===== config.mk =====
export PLATFORM = asap7
export DESIGN_NAME = cic_rate_ctrl
export DESIGN_NICKNAME = d
export VERILOG_FILES = /design/src/rtl/cic_rate_ctrl.sv
export SDC_FILE = /design/constraint.sdc
export NUM_CORES = 1
export LEC_CHECK = 0
export BUFFER_PORTS_ARGS = -buffer_cell BUFx3_ASAP7_75t_R
export CORE_MARGIN = 2
export CORE_UTILIZATION = 55
export CORNER = BC
export CTS_BUF_LIST = BUFx4_ASAP7_75t_R
export DETAILED_ROUTE_END_ITERATION = 10
export PLACE_DENSITY = 0.78
export SETUP_SLACK_MARGIN = 10.0
export SLEW_MARGIN = 40
export SYNTH_ARGS = -nofsm -noshare
export SYNTH_HDL_FRONTEND = slang
export SYNTH_SLANG_ARGS = --single-unit
export TNS_END_PERCENT = 50

===== constraint.sdc =====
# times in ps, capacitances in fF
create_clock -name clk -period 330 [get_ports clk]
set_clock_uncertainty 15 [all_clocks]
set_input_delay 33 -clock clk [delete_from_list [all_inputs] [get_ports clk]]
set_output_delay 33 -clock clk [all_outputs]
set_load 5 [all_outputs]

===== src/rtl/cic_rate_ctrl.sv =====
// Rate and flush controller for a CIC interpolator: generates input/output strobes,
// buffers upstream samples in a 2-entry FIFO and counts starved input strobes.
module cic_rate_ctrl #(
    parameter int ISZ       = 16,
    parameter int DIV_W     = 16,
    parameter int RAT_W     = 8,
    parameter int FLUSH_CYC = 4
) (
    input  logic                  clk,
    input  logic                  reset,
    input  logic                  enable,
    input  logic [DIV_W-1:0]      cfg_div,
    input  logic [RAT_W-1:0]      cfg_ratio,
    input  logic                  cfg_load,
    input  logic signed [ISZ-1:0] s_data,
    input  logic                  s_valid,
    output logic                  s_ready,
    output logic signed [ISZ-1:0] cic_in,
    output logic                  cic_in_rate,
    output logic                  cic_out_rate,
    output logic                  cic_reset,
    output logic [15:0]           underrun_cnt,
    output logic                  busy
);
    localparam int FC_W = $clog2(FLUSH_CYC + 1);

    typedef enum logic [1:0] {IDLE, FLUSH, RUN} state_t;

    state_t            state, state_nxt;
    logic [FC_W-1:0]   flush_cnt;
    logic [DIV_W-1:0]  div_lat, div_cnt;
    logic [RAT_W-1:0]  rat_lat, phase;
    logic signed [ISZ-1:0] mem [2];
    logic              wr_ptr, rd_ptr;
    logic [1:0]        count, count_nxt;
    logic              wrap, in_stb, push, pop;

    function automatic logic [15:0] sat_inc(input logic [15:0] v);
        return (v == 16'hFFFF) ? v : v + 16'd1;
    endfunction

    always_ff @(posedge clk) begin
        if (reset) state <= IDLE;
        else       state <= state_nxt;
    end

    // enable=0 wins over everything, including a pending cfg_load
    always_comb begin
        state_nxt = state;
        if (!enable) begin
            state_nxt = IDLE;
        end else begin
            case (state)
                IDLE:    state_nxt = FLUSH;
                FLUSH:   if (!cfg_load && flush_cnt == FC_W'(FLUSH_CYC - 1)) state_nxt = RUN;
                RUN:     if (cfg_load) state_nxt = FLUSH;
                default: state_nxt = IDLE;
            endcase
        end
    end

    assign wrap   = (state == RUN) && (state_nxt == RUN) && (div_cnt == div_lat);
    assign in_stb = wrap && (phase == '0);
    assign push   = s_valid && s_ready && (state == RUN);
    assign pop    = in_stb && (count != 2'd0);

    always_comb begin
        count_nxt = count;
        if (state_nxt != RUN) count_nxt = 2'd0;
        else if (push && !pop) count_nxt = count + 2'd1;
        else if (pop && !push) count_nxt = count - 2'd1;
    end

    // control: flush timer, latched config, divider, phase, FIFO pointers
    always_ff @(posedge clk) begin
        if (reset) begin
            flush_cnt <= '0;
            div_lat   <= '0;
            rat_lat   <= '0;
            div_cnt   <= '0;
            phase     <= '0;
            wr_ptr    <= 1'b0;
            rd_ptr    <= 1'b0;
            count     <= 2'd0;
        end else begin
            if (cfg_load || (state == IDLE && enable)) begin
                div_lat <= cfg_div;
                rat_lat <= cfg_ratio;
            end
            if (state_nxt == FLUSH && (state != FLUSH || cfg_load)) flush_cnt <= '0;
            else if (state == FLUSH)                                flush_cnt <= flush_cnt + 1'b1;
            if (state != RUN || state_nxt != RUN) begin
                div_cnt <= '0;
                phase   <= '0;
            end else begin
                div_cnt <= wrap ? '0 : div_cnt + 1'b1;
                if (wrap) phase <= (phase == rat_lat) ? '0 : phase + 1'b1;
            end
            if (state_nxt != RUN) begin
                wr_ptr <= 1'b0;
                rd_ptr <= 1'b0;
            end else begin
                if (push) wr_ptr <= ~wr_ptr;
                if (pop)  rd_ptr <= ~rd_ptr;
            end
            count <= count_nxt;
        end
    end

    always_ff @(posedge clk) begin
        if (push) mem[wr_ptr] <= s_data;
    end

    // registered outputs, aligned with the state being entered
    always_ff @(posedge clk) begin
        if (reset) begin
            cic_reset    <= 1'b1;
            busy         <= 1'b0;
            s_ready      <= 1'b0;
            cic_out_rate <= 1'b0;
            cic_in_rate  <= 1'b0;
            cic_in       <= '0;
            underrun_cnt <= 16'd0;
        end else begin
            cic_reset    <= (state_nxt != RUN);
            busy         <= (state_nxt == RUN);
            s_ready      <= (state_nxt == RUN) && (count_nxt != 2'd2);
            cic_out_rate <= wrap;
            cic_in_rate  <= in_stb;
            if (in_stb) begin
                cic_in <= pop ? mem[rd_ptr] : '0;
                if (!pop) underrun_cnt <= sat_inc(underrun_cnt);
            end
        end
    end
endmodule

===== asap7_excerpts/config.mk =====
# From asap7/config.mk (excerpt)
# The design's config.mk overrides what is set with ?=.
export DONT_USE_CELLS          = *x1p*_ASAP7* *xp*_ASAP7*
export DONT_USE_CELLS          += SDF* ICG*
export PLACE_DENSITY ?= 0.60
export MIN_ROUTING_LAYER       ?= M2
export MIN_CLK_ROUTING_LAYER   ?= M4
export MAX_ROUTING_LAYER       ?= M7

===== asap7_excerpts/tech.lef =====
# From asap7/lef/asap7_tech_1x_201209.lef (excerpt)
LAYER M1
  TYPE ROUTING ;
  DIRECTION VERTICAL ;
  PITCH 0.036 ;
  WIDTH 0.018 ;
END M1
LAYER M2
  TYPE ROUTING ;
  DIRECTION HORIZONTAL ;
  WIDTH 0.018 ;
  PITCH 0.045 0.036 ;
END M2
LAYER M3
  TYPE ROUTING ;
  DIRECTION VERTICAL ;
  PITCH 0.036 ;
  WIDTH 0.018 ;
END M3
LAYER M4
  TYPE ROUTING ;
  DIRECTION HORIZONTAL ;
  PITCH 0.048 ;
  WIDTH 0.024 ;
END M4
LAYER M5
  TYPE ROUTING ;
  DIRECTION VERTICAL ;
  PITCH 0.048 ;
  WIDTH 0.024 ;
END M5
LAYER M6
  TYPE ROUTING ;
  DIRECTION HORIZONTAL ;
  PITCH 0.064 ;
  WIDTH 0.032 ;
END M6
LAYER M7
  TYPE ROUTING ;
  DIRECTION VERTICAL ;
  PITCH 0.064 ;
  WIDTH 0.032 ;
  TYPE ROUTING ;
  DIRECTION VERTICAL ;
END M7
# From asap7/lef/asap7sc7p5t_28_R_1x_220121a.lef (excerpt)
SITE asap7sc7p5t
  CLASS CORE ;
  SIZE 0.054 BY 0.270 ;
END asap7sc7p5t

===== asap7_excerpts/setRC.tcl =====
# From asap7/setRC.tcl (excerpt)
# Resistance in kohm and capacitance in fF, per um of wire. Final timing uses extracted values instead.
set_layer_rc -layer M2 -resistance 4.62311E-02 -capacitance 1.84542E-01
set_layer_rc -layer M3 -resistance 3.63251E-02 -capacitance 1.53955E-01
set_layer_rc -layer M4 -resistance 2.03083E-02 -capacitance 1.89434E-01
set_layer_rc -layer M5 -resistance 1.93005E-02 -capacitance 1.71593E-01
set_layer_rc -layer M6 -resistance 1.18619E-02 -capacitance 1.76146E-01
set_layer_rc -layer M7 -resistance 1.25311E-02 -capacitance 1.47030E-01
set_wire_rc -signal -resistance 3.23151E-02 -capacitance 1.73323E-01
set_wire_rc -clock -resistance 5.13971E-02 -capacitance 1.44549E-01

===== asap7_excerpts/cells.lib =====
/* An excerpt, not the whole library; the values are those that the flow read. It holds, for a
   selection of cell families, the type with the most instances after synthesis of run 1. It also
   covers part of the worst setup path after synthesis of run 1. Delay tables are given for some
   arcs of that path, cut to the rows and columns near its slews and loads. The other tables are
   samples, cut to their first index points. All files have the units and conditions of the first.
   Other cells, attributes and tables are omitted. */
/* asap7/lib/NLDM/asap7sc7p5t_AO_RVT_FF_nldm_211120.lib.gz */
library (asap7sc7p5t_AO_RVT_FF_nldm_211120) {
  delay_model : table_lookup;
  capacitive_load_unit (1,ff);
  leakage_power_unit : "1pW";
  time_unit : "1ps";
  voltage_unit : "1V";
  nom_temperature : 0;
  nom_voltage : 0.77;
  operating_conditions (PVT_0P77V_0C) {
    process : 1;
    temperature : 0;
    voltage : 0.77;
  }
  lu_table_template (delay_template_7x7_x1) {
    variable_1 : input_net_transition;
    variable_2 : total_output_net_capacitance;
  }
  cell (AO21x1_ASAP7_75t_R) {
    area : 0.08748;
    pin (Y) {
      direction : output;
      function : "(A1 * A2) + (B)";
      timing () {
        related_pin : "A2";
        timing_sense : positive_unate;
        timing_type : combinational;
        cell_rise (delay_template_7x7_x1) {
          index_1 ("10, 20");
          index_2 ("0.72, 1.44");
          values ( \
            "13.773, 16.0403", \
            "15.9433, 18.2661" \
          );
        }
      }
    }
    pin (A1) {
      direction : input;
      capacitance : 0.620008;
      rise_capacitance : 0.620008;
      fall_capacitance : 0.611597;
    }
    pin (A2) {
      direction : input;
      capacitance : 0.634173;
      rise_capacitance : 0.634173;
      fall_capacitance : 0.634001;
    }
    pin (B) {
      direction : input;
      capacitance : 0.634463;
      rise_capacitance : 0.626818;
      fall_capacitance : 0.634463;
    }
  }
}
/* asap7/lib/NLDM/asap7sc7p5t_INVBUF_RVT_FF_nldm_220122.lib.gz */
library (asap7sc7p5t_INVBUF_RVT_FF_nldm_211120) {
  lu_table_template (delay_template_7x7_x1) {
    variable_1 : input_net_transition;
    variable_2 : total_output_net_capacitance;
  }
  cell (BUFx6f_ASAP7_75t_R) {
    area : 0.1458;
    pin (Y) {
      direction : output;
      function : "A";
      timing () {
        related_pin : "A";
        timing_sense : positive_unate;
        timing_type : combinational;
        cell_rise (delay_template_7x7_x1) {
          index_1 ("10, 20, 40");
          index_2 ("5.76, 11.52, 23.04");
          values ( \
            "14.4453, 17.3573, 22.7503", \
            "17.0001, 19.9247, 25.3504", \
            "20.5212, 23.5191, 28.9429" \
          );
        }
      }
    }
    pin (A) {
      direction : input;
      capacitance : 1.33316;
      rise_capacitance : 1.33316;
      fall_capacitance : 1.32962;
    }
  }
  cell (INVx1_ASAP7_75t_R) {
    area : 0.04374;
    leakage_power () {
      value : 32.6162;
    }
    pin (Y) {
      direction : output;
      function : "!A";
    }
    pin (A) {
      direction : input;
      capacitance : 0.683716;
      rise_capacitance : 0.683678;
      fall_capacitance : 0.683716;
    }
  }
  cell (INVx2_ASAP7_75t_R) {
    area : 0.05832;
    pin (Y) {
      direction : output;
      function : "!A";
      timing () {
        related_pin : "A";
        timing_sense : negative_unate;
        timing_type : combinational;
        cell_rise (delay_template_7x7_x1) {
          index_1 ("10, 20, 40, 80");
          index_2 ("5.76, 11.52");
          values ( \
            "12.3304, 19.9639", \
            "15.8389, 23.4689", \
            "21.1601, 30.3434", \
            "28.4331, 40.8575" \
          );
        }
      }
    }
    pin (A) {
      direction : input;
      capacitance : 1.32045;
      rise_capacitance : 1.31949;
      fall_capacitance : 1.32045;
    }
  }
}
/* asap7/lib/NLDM/asap7sc7p5t_SIMPLE_RVT_FF_nldm_211120.lib.gz */
library (asap7sc7p5t_SIMPLE_RVT_FF_nldm_250407) {
  lu_table_template (delay_template_7x7) {
    variable_1 : input_net_transition;
    variable_2 : total_output_net_capacitance;
  }
  cell (AND3x2_ASAP7_75t_R) {
    area : 0.10206;
    pin (Y) {
      direction : output;
      function : "(A * B * C)";
      timing () {
        related_pin : "C";
        timing_sense : positive_unate;
        timing_type : combinational;
        cell_rise (delay_template_7x7) {
          index_1 ("5, 10");
          index_2 ("1.44, 2.88, 5.76");
          values ( \
            "20.8595, 23.7911, 28.6501", \
            "21.5565, 24.4839, 29.3456" \
          );
        }
      }
    }
    pin (A) {
      direction : input;
      capacitance : 0.654126;
      rise_capacitance : 0.653265;
      fall_capacitance : 0.654126;
    }
    pin (B) {
      direction : input;
      capacitance : 0.612335;
      rise_capacitance : 0.612335;
      fall_capacitance : 0.60135;
    }
    pin (C) {
      direction : input;
      capacitance : 0.645518;
      rise_capacitance : 0.645518;
      fall_capacitance : 0.633676;
    }
  }
  cell (AND4x2_ASAP7_75t_R) {
    area : 0.11664;
    pin (Y) {
      direction : output;
      function : "(A * B * C * D)";
      timing () {
        related_pin : "A";
        timing_sense : positive_unate;
        timing_type : combinational;
        cell_rise (delay_template_7x7) {
          index_1 ("20, 40, 80");
          index_2 ("1.44, 2.88, 5.76, 11.52");
          values ( \
            "27.6553, 30.9214, 36.2378, 45.2048", \
            "32.4996, 35.8135, 41.1713, 50.1566", \
            "39.3412, 42.6134, 47.9713, 57.1183" \
          );
        }
      }
    }
    pin (A) {
      direction : input;
      capacitance : 0.656848;
      rise_capacitance : 0.655768;
      fall_capacitance : 0.656848;
    }
    pin (B) {
      direction : input;
      capacitance : 0.613642;
      rise_capacitance : 0.613642;
      fall_capacitance : 0.602716;
    }
    pin (C) {
      direction : input;
      capacitance : 0.611367;
      rise_capacitance : 0.611367;
      fall_capacitance : 0.600087;
    }
    pin (D) {
      direction : input;
      capacitance : 0.629098;
      rise_capacitance : 0.629098;
      fall_capacitance : 0.616871;
    }
  }
  cell (NAND2x1_ASAP7_75t_R) {
    area : 0.08748;
    cell_leakage_power : 73.0228;
    leakage_power () {
      value : 73.0228;
    }
    pin (Y) {
      direction : output;
      function : "(!A) + (!B)";
    }
    pin (A) {
      direction : input;
      capacitance : 1.07898;
      rise_capacitance : 1.07898;
      fall_capacitance : 1.04531;
    }
    pin (B) {
      direction : input;
      capacitance : 1.08055;
      rise_capacitance : 1.07894;
      fall_capacitance : 1.08055;
    }
  }
}
/* asap7/lib/NLDM/asap7sc7p5t_SEQ_RVT_FF_nldm_220123.lib */
library (asap7sc7p5t_SEQ_RVT_FF_nldm_220123) {
  lu_table_template (delay_template_7x7) {
    variable_1 : input_net_transition;
    variable_2 : total_output_net_capacitance;
  }
  power_lut_template (passive_power_template_7x1) {
    variable_1 : input_transition_time;
  }
  cell (DFFHQNx1_ASAP7_75t_R) {
    area : 0.2916;
    leakage_power () {
      value : 150.698;
    }
    pin (QN) {
      direction : output;
      function : "IQN";
      timing () {
        related_pin : "CLK";
        timing_sense : non_unate;
        timing_type : rising_edge;
        cell_fall (delay_template_7x7) {
          index_1 ("5, 10");
          index_2 ("1.44, 2.88, 5.76");
          values ( \
            "35.789, 41.5655, 50.4255", \
            "37.3171, 43.095, 51.954" \
          );
        }
      }
    }
    pin (CLK) {
      direction : input;
      capacitance : 0.52201;
      rise_capacitance : 0.517449;
      fall_capacitance : 0.52201;
      internal_power () {
        when : "(!D * !QN)";
        fall_power (passive_power_template_7x1) {
          index_1 ("5, 10, 20");
          values ( \
            "0.729938, 0.724046, 0.718802" \
          );
        }
      }
    }
    pin (D) {
      direction : input;
      capacitance : 0.62135;
      rise_capacitance : 0.62135;
      fall_capacitance : 0.619256;
    }
    ff (IQN,IQNN) {
      clocked_on : "CLK";
      next_state : "!D";
    }
  }
}

# Word level (Yosys, flattened, before mapping)
# Memories as Yosys holds them, arrays and structs flattened. A register that Yosys moved wholly into a read port is not among the register bits.
# Cells that the tools add are included.
# totals
regBits	94
ramBits	32
input_bits	45
output_inout_bits	37
elab_cells	78
n_memories	1
# memory_table
memory	depth	width	rd	rd_clocked_by_memory_dff	write_ports	line_no	rtl
mem	2	16	1	1	1	33	logic signed [ISZ-1:0] mem [2];
# op_classes
n_addsub	6
n_eq_ne	12
mux	13
bitwise_logic	4
reduce_logical	26
# op_table
cell	n
16-bit by 1-bit adder with 16-bit output (second input constant)	2
16-bit equality test	1
16-bit equality test (second input constant)	1
16-bit two-way mux	1
1-bit logical AND	12
2-bit two-way mux	6
8-bit by 1-bit adder with 8-bit output (second input constant)	1
8-bit equality test	1
8-bit logical NOT	1
8-bit two-way mux	1
2-bit inequality test (second input constant)	3
2-bit case mux with 3 select lines	1
2-bit OR reduction	3
2-bit by 1-bit equality test with 1-bit output (second input constant)	2
2-bit equality test (second input constant)	2
1-bit two-way mux	4
1-bit inverter	4
3-bit by 1-bit adder with 3-bit output (second input constant)	1
3-bit by 2-bit equality test with 1-bit output (second input constant)	1
1-bit logical NOT	3
1-bit logical OR	3
3-bit AND reduction	1
3-bit OR reduction	1
2-bit by 1-bit adder with 2-bit output (second input constant)	1
4 further kinds	4

# Logic depth before layout (Yosys ltp)
# Gate-level depths: netlist of run 1.
# depth
word_depth	16
ltp_mapped	9
depth_no_buf	7

# Least setup slack after synthesis of run 1
# No wires, ideal clock.
# synth_path
path_type	register -> register
from	reg state[1]
to	reg underrun_cnt[7]
setup_ps	15.2
arrival_time_ps	227.9
t_required_ps	299.8
setup_slack_ps	71.9
stages_incl_launch_ff	9
path_buffers	2
period_less_slack_ps	258.1
cell_sequence	DFFHQNx1 -> INVx2 -> AND4x2 -> AND3x1 -> AND4x2 -> BUFx6f -> BUFx6f -> AO21x1 -> AND3x2
# synth_via
elab_chain_len	10
elab_cells_between_ends	14
cone_classes	eq/ne: 3; mux: 4; bitwise: 1; reduce/logical: 6
# synth_rtl
item	line_no	rtl
start, declared	29	state_t state, state_nxt;
start signal, assigned	44	else state <= state_nxt;
2-bit equality test, or another cell as far along	53, 62	
2-bit case mux with 3 select lines	53	case (state)
2-bit two-way mux	50	if (!enable) begin
2-bit equality test	62	assign wrap = (state == RUN) && (state_nxt == RUN) && (div_cnt == div_lat);
1-bit logical AND (*) (2 in a row)	62	
1-bit logical AND (*)	63	assign in_stb = wrap && (phase == '0);
1-bit logical AND	65	assign pop = in_stb && (count != 2'd0);
1-bit inverter (no source line)	n/a	
3-bit AND reduction (no source line) (*)	n/a	
end signal, assigned	132	if (!pop) underrun_cnt <= sat_inc(underrun_cnt);
end, declared	22	output logic [15:0] underrun_cnt,
# Mark *: on every way between the ends. The rest lies on a longest branch, timed or not.
# A chain may end at the register's enable or synchronous reset.

# Final worst setup path of run 1
# layout_path
from	reg underrun_cnt[1]
to	reg underrun_cnt[11]
# layout_via
elab_chain_len	3
elab_cells_between_ends	4
cone_classes	add/sub: 1; eq/ne: 1; bitwise: 1; reduce/logical: 1
# layout_rtl
item
branches (longest 3 deep; another with 16-bit by 1-bit adder with 16-bit output)
# Several ways; the timed one is not identified.

# The excerpt's cells in the synthesized netlist of run 1
# synth_cells_by_type
cell_type	n	area_um2
DFFHQNx1	126	36.742
INVx1	61	2.668
NAND2x1	56	4.899
AO21x1	52	4.549
AND3x2	4	0.408
BUFx6f	3	0.437
AND4x2	2	0.233
INVx2	1	0.058
types not in the excerpt (28)	301	32.995
total	606	82.989

# Slew, load and delay along the worst setup path after synthesis of run 1
# No wires, ideal clock.
# synth_launch
path_type	register -> register
launch_clock_arrival_ps	0.0
# synth_path_arcs
cell_type	pins	edges	input_transition_ps	load_cap_fF	arc_delay_ps
DFFHQNx1	CLK->QN	rise->fall	0.0	4.53	45.1
INVx2	A->Y	fall->rise	32.5	9.97	25.4
AND4x2	A->Y	rise->rise	35.4	5.56	39.7
AND3x1	A->Y	rise->rise	24.9	1.89	24.7
AND4x2	C->Y	rise->rise	16.1	1.33	27.4
BUFx6f	A->Y	rise->rise	11.7	8.43	16.2
BUFx6f	A->Y	rise->rise	11.9	7.93	16.0
AO21x1	A2->Y	rise->rise	11.4	0.65	13.8
AND3x2	C->Y	rise->rise	7.5	0.62	19.5
# synth_capture
arrival_time_ps	227.9
t_required_ps	299.8
setup_slack_ps	71.9

==> results.toml, run 1 <==
[pwr]
power.share.clock_pct = 34.8
p_sw_share_pct = 25.1
p_comb_share_pct = 9.6
p_sw_mw = 0.270
p_leak_nw = 66.2
peakVddDrop_uv = 2900
p_per_area_nw_per_um2 = 10600
internal_power_mw = 0.805
pwr-share-seq_pct = 55.5

[cells_and_area]
fillerInstances = 730
multi_input_area_um2 = 40.9
nets = 835
drive_gt1_share_pct = 45.7
area_growth_pct = 21.9
fin_cells = 891
seq_area_um2 = 36.7
antenna_cells = 0

[place]
dp_hpwl_um = 1080
pre_cts_slack_ps = 40.1
io_buffers = 81
placed_cells = 748
gp_congestion = 0.570

[detailed_routing]
drcViolationCount = 0
drtAntennaViolNets = 0
highest_layer = "M5"
dr_wl_m3_um = 787
routed_wl_um = 1580
vias = 5931
drtIter0Drc = 190
wl_m2_um = 592
drtPass1Iterations = 4
drt-vias-per-instance = 6.66
drt-wirelength-per-cell_um = 1.77
wl_m4_um = 130

[status]
status = "complete, no violations"

[die]
die_w_um = 16.3
core-area_um2 = 145
floorplan.die_area_um2 = 265
start_util_pct = 57.2
die_height_um = 16.3
rows = 44
io_pins = 82

[clock_network]
cts_resized = 0
cts_tree = "built"
cts_setup_buffers = 0
cts_root_buffer = "BUFx4"
numClockSinks = 126
clockBufferDepth = 2
cts.hold.buffers_added = 100
clk_latency_ps = 55
cts_max_level = 4
cts.clk_slew.worst_paths_ps = 16
numCtsBuffers = 17

[timing]
worstMarginPinSlew_ps = 122
setup_slack_ps = 41.4
fin_crit_sh_pct = 87.5
fin_crit_ps = 289
slew_viol_final = 0
max-slew-margin-rel_pct = 62.0
hold_viol_final = 0
clock.fmax_mhz = 3460
tns_ps = 0
rsz0062_at_grt = "no"
final-setup-viol-count = 0

[synth]
ys_warn_count = 1
yosysMostFrequentCell = "DFFHQNx1"
synth_cells = 606
syn-num-nets = 651
netlist_top_cells_area = "DFFHQNx1, NAND2x1, AO21x1"
synth_flop_cell = "DFFHQNx1"
synthTopCellsByCount = "DFFHQNx1, INVx1, NAND2x1"
ys_seq_elements = 126
ys_types = 36
syn_area_per_cell_um2 = 0.137
async_flop_share_pct = 0
yosysSeqAreaShare_pct = 44.3
netlist.area_leader.share_pct = 44.3
syn_area_um2 = 83.0
yosysTopAreaCell = "DFFHQNx1"

[setup_path]
path_class = "flip-flop to flip-flop"
arrival_ps = 320
worstSetupEndpointType = "flip-flop"
crit_fanout = 25
setup.worst_path.start_class = "flip-flop"
cp_data_required_time_ps = 361

[worst_hold_path]
hold_class = "input pin to flip-flop"

[grt]
grt_pass1_wl_um = 2580
grt_overflow = 0
grt_max_degree = 49
first_global_vias = 5636
grtUsageTotal_pct = 7.30

[flow_run]
maxCapViolations = 0
cell type report:
| class | instances | share of cell area (%) |
|---|---|---|
| flip-flops and latches | 126 | 36.3 |
| inverters | 62 | 2.69 |
| clock inverters | 13 | 0.893 |
| multi-input cells | 388 | 40.4 |
| repair buffers | 195 | 15.3 |
| well taps | 88 | 2.54 |
| clock buffers | 19 | 1.92 |
state kept, by name (all words and copies together), names as in the netlist, named ones only:
register / flops
mem: 32
cic_in: 16
div_cnt: 16
div_lat: 16
underrun_cnt: 16
phase: 8
rat_lat: 8
flush_cnt: 3
count: 2
state: 2
cic_in_rate: 1
cic_out_rate: 1
cic_reset: 1
rd_ptr: 1
s_ready: 1
wr_ptr: 1
layout by cell type, fill, tap and decap left out, types with 14 or more instances in the layout:
cell type / instances
AND3x1: 34
OA211x2: 28
XNOR2x2: 27
BUFx4: 19
DFFHQNx1: 126
AND2x2: 32
OR3x1: 14
NOR2x1: 27
NAND2x1: 56
BUFx2: 111
AO21x1: 52
OA21x2: 22
INVx1: 61
BUFx3: 84
OAI22x1: 16
metrics by stage:
stage	power [mW]	area, µm²	hold WS [ps]	utilization (%)
5_1_grt	1.10	101	0.0272	69.8
3_5_place_dp	0.695	90.3	20.4	62.2
2_1_floorplan	0.673	83.0	12.7	-
6_report	1.08	101	3.12	69.8
3_3_place_gp	0.694	90.3	20.1	62.2
4_1_cts	1.08	100	0.205	69.2
cell families after synthesis:
group | share of synthesized area, %
simple gates | 24.2
compound gates | 18.7
flops | 44.3
buf+inv | 6.48
xor+xnor | 6.18
fa+ha+maj | 0.158
routing by layer:
| metal | vias up | GRT usage (%) |
|---|---|---|
| M4 | 68 | 2.75 |
| M6 | 0 | 0 |
| M7 | - | 0 |
| M1 | 2431 | - |
| M5 | 0 | 2.65 |
| M3 | 297 | 15.1 |
| M2 | 3135 | 14.8 |
critical path: stages (launching register included):
cell and delay (ps):
DFFHQNx1 53, OR4x1 37, OR5x1 51, OA21x2 22, AND4x2 40, NAND2x1 31, AND3x2 25
power by group through the flow:
| stage | clock network, mW | logic (mW) | registers, mW |
|---|---|---|---|
| 4_1_cts | 0.378 | 0.100 | 0.597 |
| 3_3_place_gp | 0 | 0.0767 | 0.617 |
| 3_5_place_dp | 0 | 0.0774 | 0.618 |
| 5_1_grt | 0.396 | 0.108 | 0.597 |
| 6_report | 0.374 | 0.104 | 0.597 |
| 2_1_floorplan | 0 | 0.0575 | 0.616 |
path summary, 6_finish.rpt:
path                   start  slack, ps                to  depth (start not counted)
max reg2reg  underrun_cnt[1]         41  underrun_cnt[11]                          6
min               s_data[11]          3        mem[0][11]                          4
min reg2reg       cic_in[11]         21        cic_in[11]                          1
max          underrun_cnt[1]         41  underrun_cnt[11]                          6
No activity file was read; power rests on OpenSTA's default activity.
==> run 2: changes to the inputs <==
- ABC_AREA: unset -> 1
- CORE_ASPECT_RATIO: unset -> 1.4
- PLACE_DENSITY: 0.78 -> 0.77
==> run 2 against run 1 <==
  * Clock-buffer cell count is the same
  * Synthesized cell count grew 20%
  * Synthesized area grew 13%
  * Critical endpoint is now underrun_cnt[0]
  * Highest routed layer unchanged
==> results.toml, run 2 <==
[setup_path]
worstSetupEndpointType = "flip-flop"
r2r_slack_ps = 41
path_class = "flip-flop to flip-flop"
reg2reg_to = "underrun_cnt[0]"
r2r_cells = 9
crit_fanout = 16
cp_data_required_time_ps = 363
worstReg2RegStart = "underrun_cnt[0]"
arrival_ps = 322
setup.worst_path.start_class = "flip-flop"

[timing]
slew_viol_final = 0
worstMarginPinSlew_ps = 119
final-setup-viol-count = 0
hold_viol_final = 0
max-slew-margin-rel_pct = 62.7
tns_ps = 0
fin_crit_ps = 289
clock.fmax_mhz = 3460
rsz0062_at_grt = "no"
fin_crit_sh_pct = 87.7

[die]
floorplan.die_area_um2 = 292
start_util_pct = 56.6
rows = 56
io_pins = 82
die_w_um = 15.0
core-area_um2 = 166
die_height_um = 19.5

[synth]
synth_cells = 728
yosysMostFrequentCell = "DFFHQNx1"
async_flop_share_pct = 0
netlist.area_leader.share_pct = 39.2
synth_flop_cell = "DFFHQNx1"
syn_area_um2 = 93.8
yosysSeqAreaShare_pct = 39.2
netlist_top_cells_area = "DFFHQNx1, NAND2x1, AOI21x1"
ys_seq_elements = 126
yosysTopAreaCell = "DFFHQNx1"
syn_area_per_cell_um2 = 0.129
syn-num-nets = 773
ys_types = 30
ys_warn_count = 1
synthTopCellsByCount = "DFFHQNx1, NAND2x1, INVx1"

[cells_and_area]
fillerInstances = 844
regMostFlops = "mem"
antenna_cells = 0
layout_common_cells = "DFFHQNx1, NAND2x1, BUFx2"
nets = 953
drive_gt1_share_pct = 39.0
fin_cells = 1032
area_growth_pct = 20.2
mostFrequentLayoutCell = "DFFHQNx1"
largest_reg_flops = 32

[detailed_routing]
drtIter0Drc = 105
routed_wl_um = 1700
drt-wirelength-per-cell_um = 1.65
vias = 6351
drtAntennaViolNets = 0
drt-vias-per-instance = 6.15
drtPass1Iterations = 4
drcViolationCount = 0

[worst_hold_path]
worstHoldEndpoint = "cic_reset"
hold-path-cell-count = 4
min_from = "enable"
hold_class = "input pin to flip-flop"

[clock_network]
clk_latency_ps = 55
cts_max_level = 4
cts_root_buffer = "BUFx4"
cts_tree = "built"
cts.clk_slew.worst_paths_ps = 18
numCtsBuffers = 17
clockBufferDepth = 2
numClockSinks = 126
cts_setup_buffers = 0

[place]
placed_cells = 902
io_buffers = 81
dp_hpwl_um = 1230
gp_congestion = 0.538

[pwr]
p_leak_nw = 76.4
p_sw_mw = 0.277
power.share.clock_pct = 35.2
internal_power_mw = 0.802
pwr-share-seq_pct = 54.9
p_per_area_nw_per_um2 = 9570
peakVddDrop_uv = 4960
p_sw_share_pct = 25.7
p_comb_share_pct = 9.9

[grt]
first_global_vias = 6337
grt_overflow = 0
grt_max_degree = 33
grtUsageTotal_pct = 7.25
grt_pass1_wl_um = 2870

[flow_run]
maxCapViolations = 0

[status]
status = "complete, no violations"
==> run 2: changes by cell type after synthesis, moves of 7 or more <==
| cell | delta |
|---|---|
| NAND2x1 | +64 |
| NAND2x2 | +10 |
| AND3x1 | +7 |
| OR3x1 | -12 |
| INVx1 | +37 |
| XOR2x2 | +22 |
| OAI22x1 | -16 |
| AOI21x1 | +33 |
| NOR2x1 | +22 |
| NAND3x1 | +17 |
| AO21x1 | -9 |
| XNOR2x2 | -10 |
| AND4x1 | -9 |
| AND2x2 | -18 |
==> run 2: how the worst max path moves through the flow <==
stage                          startpoint              end  cells after the start
after floorplan               div_cnt[12]  underrun_cnt[8]                     11
after global placement    underrun_cnt[0]  underrun_cnt[0]                      9
after detailed placement  underrun_cnt[0]  underrun_cnt[0]                      9
after CTS                 underrun_cnt[0]  underrun_cnt[0]                      9
after global routing      underrun_cnt[0]  underrun_cnt[0]                      9
final                     underrun_cnt[0]  underrun_cnt[0]                      9
==> run 2: routing by layer <==
metal	wire length, µm	track usage [%]
M2	645	15.0
M3	888	15.5
M4	137	2.93
M5	32	1.63
M6	0	0
M7	0	0
==> run 2: per-stage QoR <==
step                      util [%]  hold WS [ps]  area, µm²  setup WS (ps)  power, mW
after floorplan                  -          23.6       93.8           62.9      0.677
after CTS                     68.0          3.01        113           40.9       1.08
after global routing          68.0          1.86        113           29.8       1.10
after detailed placement      61.9          29.4        103           38.6      0.698
after global placement        61.9          29.4        103           45.3      0.698
final                         68.0          5.34        113           40.6       1.08
==> run 2: final cells by class <==
type	instances	area (µm²)	area share [%]
Clock inverter	12	0.904	0.802
Sequential cell	126	36.7	32.6
Multi-Input combinational cell	473	50.2	44.5
Clock buffer	19	1.94	1.72
Tap cell	112	3.27	2.90
Timing Repair Buffer	192	15.4	13.7
Inverter	98	4.29	3.80
==> run 2: what timing repair did <==
action,4_1_cts,5_1_grt
hold buffers,99,0
hold endpoints to repair,64,0
resized for setup,0,0
==> run 2: power by group through the flow <==
stage                     clock (mW)  sequential (mW)  combinational [mW]
after floorplan                    0            0.612              0.0644
after global placement             0            0.613              0.0842
after detailed placement           0            0.614              0.0849
after CTS                      0.382            0.593               0.107
after global routing           0.399            0.593               0.112
final                          0.379            0.593               0.107
==> run 2: logic make-up (layout without fill, tap and decap cells) <==
kind of cell    count (synthesis)  after routing  synth area share (%)
xor+xnor                       50             50                  8.64
flops                         126            126                  39.2
buf+inv                       129            321                  7.34
simple gates                  286            286                  29.5
compound gates                137            137                  15.4
==> run 2: critical path, stage by stage (launching register included) <==
cell	delay [ps]
DFFHQNx1	53
NOR2x1	27
NAND3x1	29
NOR3x1	27
NAND3x1	20
NOR2x1	17
NAND2x2	14
NAND2x2	37
AND2x2	32
NOR2x1	8
==> run 3: changes to the inputs <==
- RECOVER_POWER: unset -> 50
==> run 3 against run 2 <==
  * Sequential power about the same
  * Critical endpoint unchanged
  * Highest routed layer unchanged
  * Critical path type unchanged
  * Combinational power is essentially flat
  * Largest power group unchanged
  * Cell count is the same
==> results.toml, run 3 (same netlist as run 2, synthesis figures left out) <==
[die]
start_util_pct = 56.6
floorplan.die_area_um2 = 292
io_pins = 82
die_w_um = 15.0
core-area_um2 = 166
die_height_um = 19.5
rows = 56

[setup_path]
critPathSlowestCell = "DFFHQNx1"
path_common_cell = "NOR2x1"
path_cells = "NOR2x1 > NAND3x1 > NOR3x1 > NAND3x1 > NOR2x1 > NAND2x2 > NAND2x2 > AND2x2 > NOR2x1"
critical-path-max-stage-delay_ps = 53
cp_data_required_time_ps = 362
path_class = "flip-flop to flip-flop"
setup.worst_path.start_class = "flip-flop"
crit_fanout = 16
arrival_ps = 322
worstSetupEndpointType = "flip-flop"

[detailed_routing]
drtIter0Drc = 102
vias = 6297
routed_wl_um = 1700
drtAntennaViolNets = 0
drtPass1Iterations = 3
drt-wirelength-per-cell_um = 1.65
drcViolationCount = 0
drt-vias-per-instance = 6.10

[grt]
grtUsageTotal_pct = 7.25
grt_max_degree = 33
first_global_vias = 6337
grt_pass1_wl_um = 2870
grt_overflow = 0

[timing]
rsz0062_at_grt = "no"
fin_crit_ps = 290
max-slew-margin-rel_pct = 64.3
final-setup-viol-count = 0
tns_ps = 0
slew_viol_final = 0
clock.fmax_mhz = 3450
fin_crit_sh_pct = 87.8
worstMarginPinSlew_ps = 114
hold_viol_final = 0

[cells_and_area]
area_growth_pct = 19.5
fin_util_pct = 67.6
regMostFlops = "mem"
fin_cells = 1032
antenna_cells = 0
mostFrequentLayoutCell = "BUFx2"
layout_common_cells = "BUFx2, DFFHQNx1, NAND2x1"
largest_reg_flops = 32
drive_gt1_share_pct = 39.0
nets = 953

[clock_network]
cts_root_buffer = "BUFx4"
cts_tree = "built"
cts_max_level = 4
cts_resized = 0
clockBufferDepth = 2
cts.clk_slew.worst_paths_ps = 16
cts_setup_buffers = 0
clk_latency_ps = 55
numCtsBuffers = 17
numClockSinks = 126

[pwr]
peakVddDrop_uv = 4980
power.share.clock_pct = 35.1
pwr-share-seq_pct = 55.0
p_sw_mw = 0.277
power.total_mw = 1.08
internal_power_mw = 0.801
p_leak_nw = 74.9
p_sw_share_pct = 25.7
p_comb_share_pct = 9.9
p_per_area_nw_per_um2 = 9620

[place]
dp_hpwl_um = 1230
placed_cells = 902
io_buffers = 81
gp_congestion = 0.538

[status]
status = "complete, no violations"

[flow_run]
maxCapViolations = 0

[worst_hold_path]
hold_class = "input pin to flip-flop"
run 3: worst paths after layout:
kind                                         to  cells past startpoint            start  slack [ps]
worst max register to register  underrun_cnt[0]                      9  underrun_cnt[0]          40
worst min register to register      div_cnt[14]                      1      div_cnt[14]          29
worst min-delay path                 div_lat[8]                      4       cfg_div[8]           6
worst max-delay path            underrun_cnt[0]                      9  underrun_cnt[0]          40
run 3: layout make-up:
cell class / count / area [µm²]
Tap cell: 112 / 3.27
Multi-Input combinational cell: 473 / 50.2
Clock buffer: 19 / 1.94
Sequential cell: 126 / 36.7
Fill cell: 859 / 53.7
Inverter: 98 / 4.29
Timing Repair Buffer: 192 / 14.8
Clock inverter: 12 / 0.904
run 3: power groups by stage:
stage / Combinational (mW) / Sequential, mW / Clock (mW)
after floorplan: 0.0644 / 0.612 / 0
after global placement: 0.0842 / 0.613 / 0
after detailed placement: 0.0849 / 0.614 / 0
after CTS: 0.107 / 0.593 / 0.382
after global routing: 0.111 / 0.593 / 0.399
final: 0.107 / 0.593 / 0.379
run 3: worst max-delay path, delay by kind of cell (launching register included):
family           cells  cell delay [ps]
flip-flops           1               53
AND/OR/NAND/NOR      9              210
run 3: per-stage QoR:
step                      hold slack (ps)  instance area [µm²]  setup WS [ps]
after floorplan                      23.6                 93.8           62.9
after global placement               29.4                  103           45.3
after detailed placement             29.4                  103           38.6
after CTS                            3.01                  113           40.9
after global routing                 1.86                  112           29.9
final                                5.70                  112           40.4
run 3: repair_timing:
action	4_1_cts	5_1_grt
hold endpoints to repair	64	0
hold buffers	99	0
endpoints found under the setup margin	0	0
run 3: per-layer routing:
layer | global-route usage [%] | vias to the layer above | wire (µm)
M7 | 0 | - | 0
M4 | 2.93 | 48 | 135
M6 | 0 | 0 | 0
M5 | 1.63 | 0 | 31
M3 | 15.5 | 262 | 890
M1 | - | 2660 | -
M2 | 15.0 | 3327 | 646
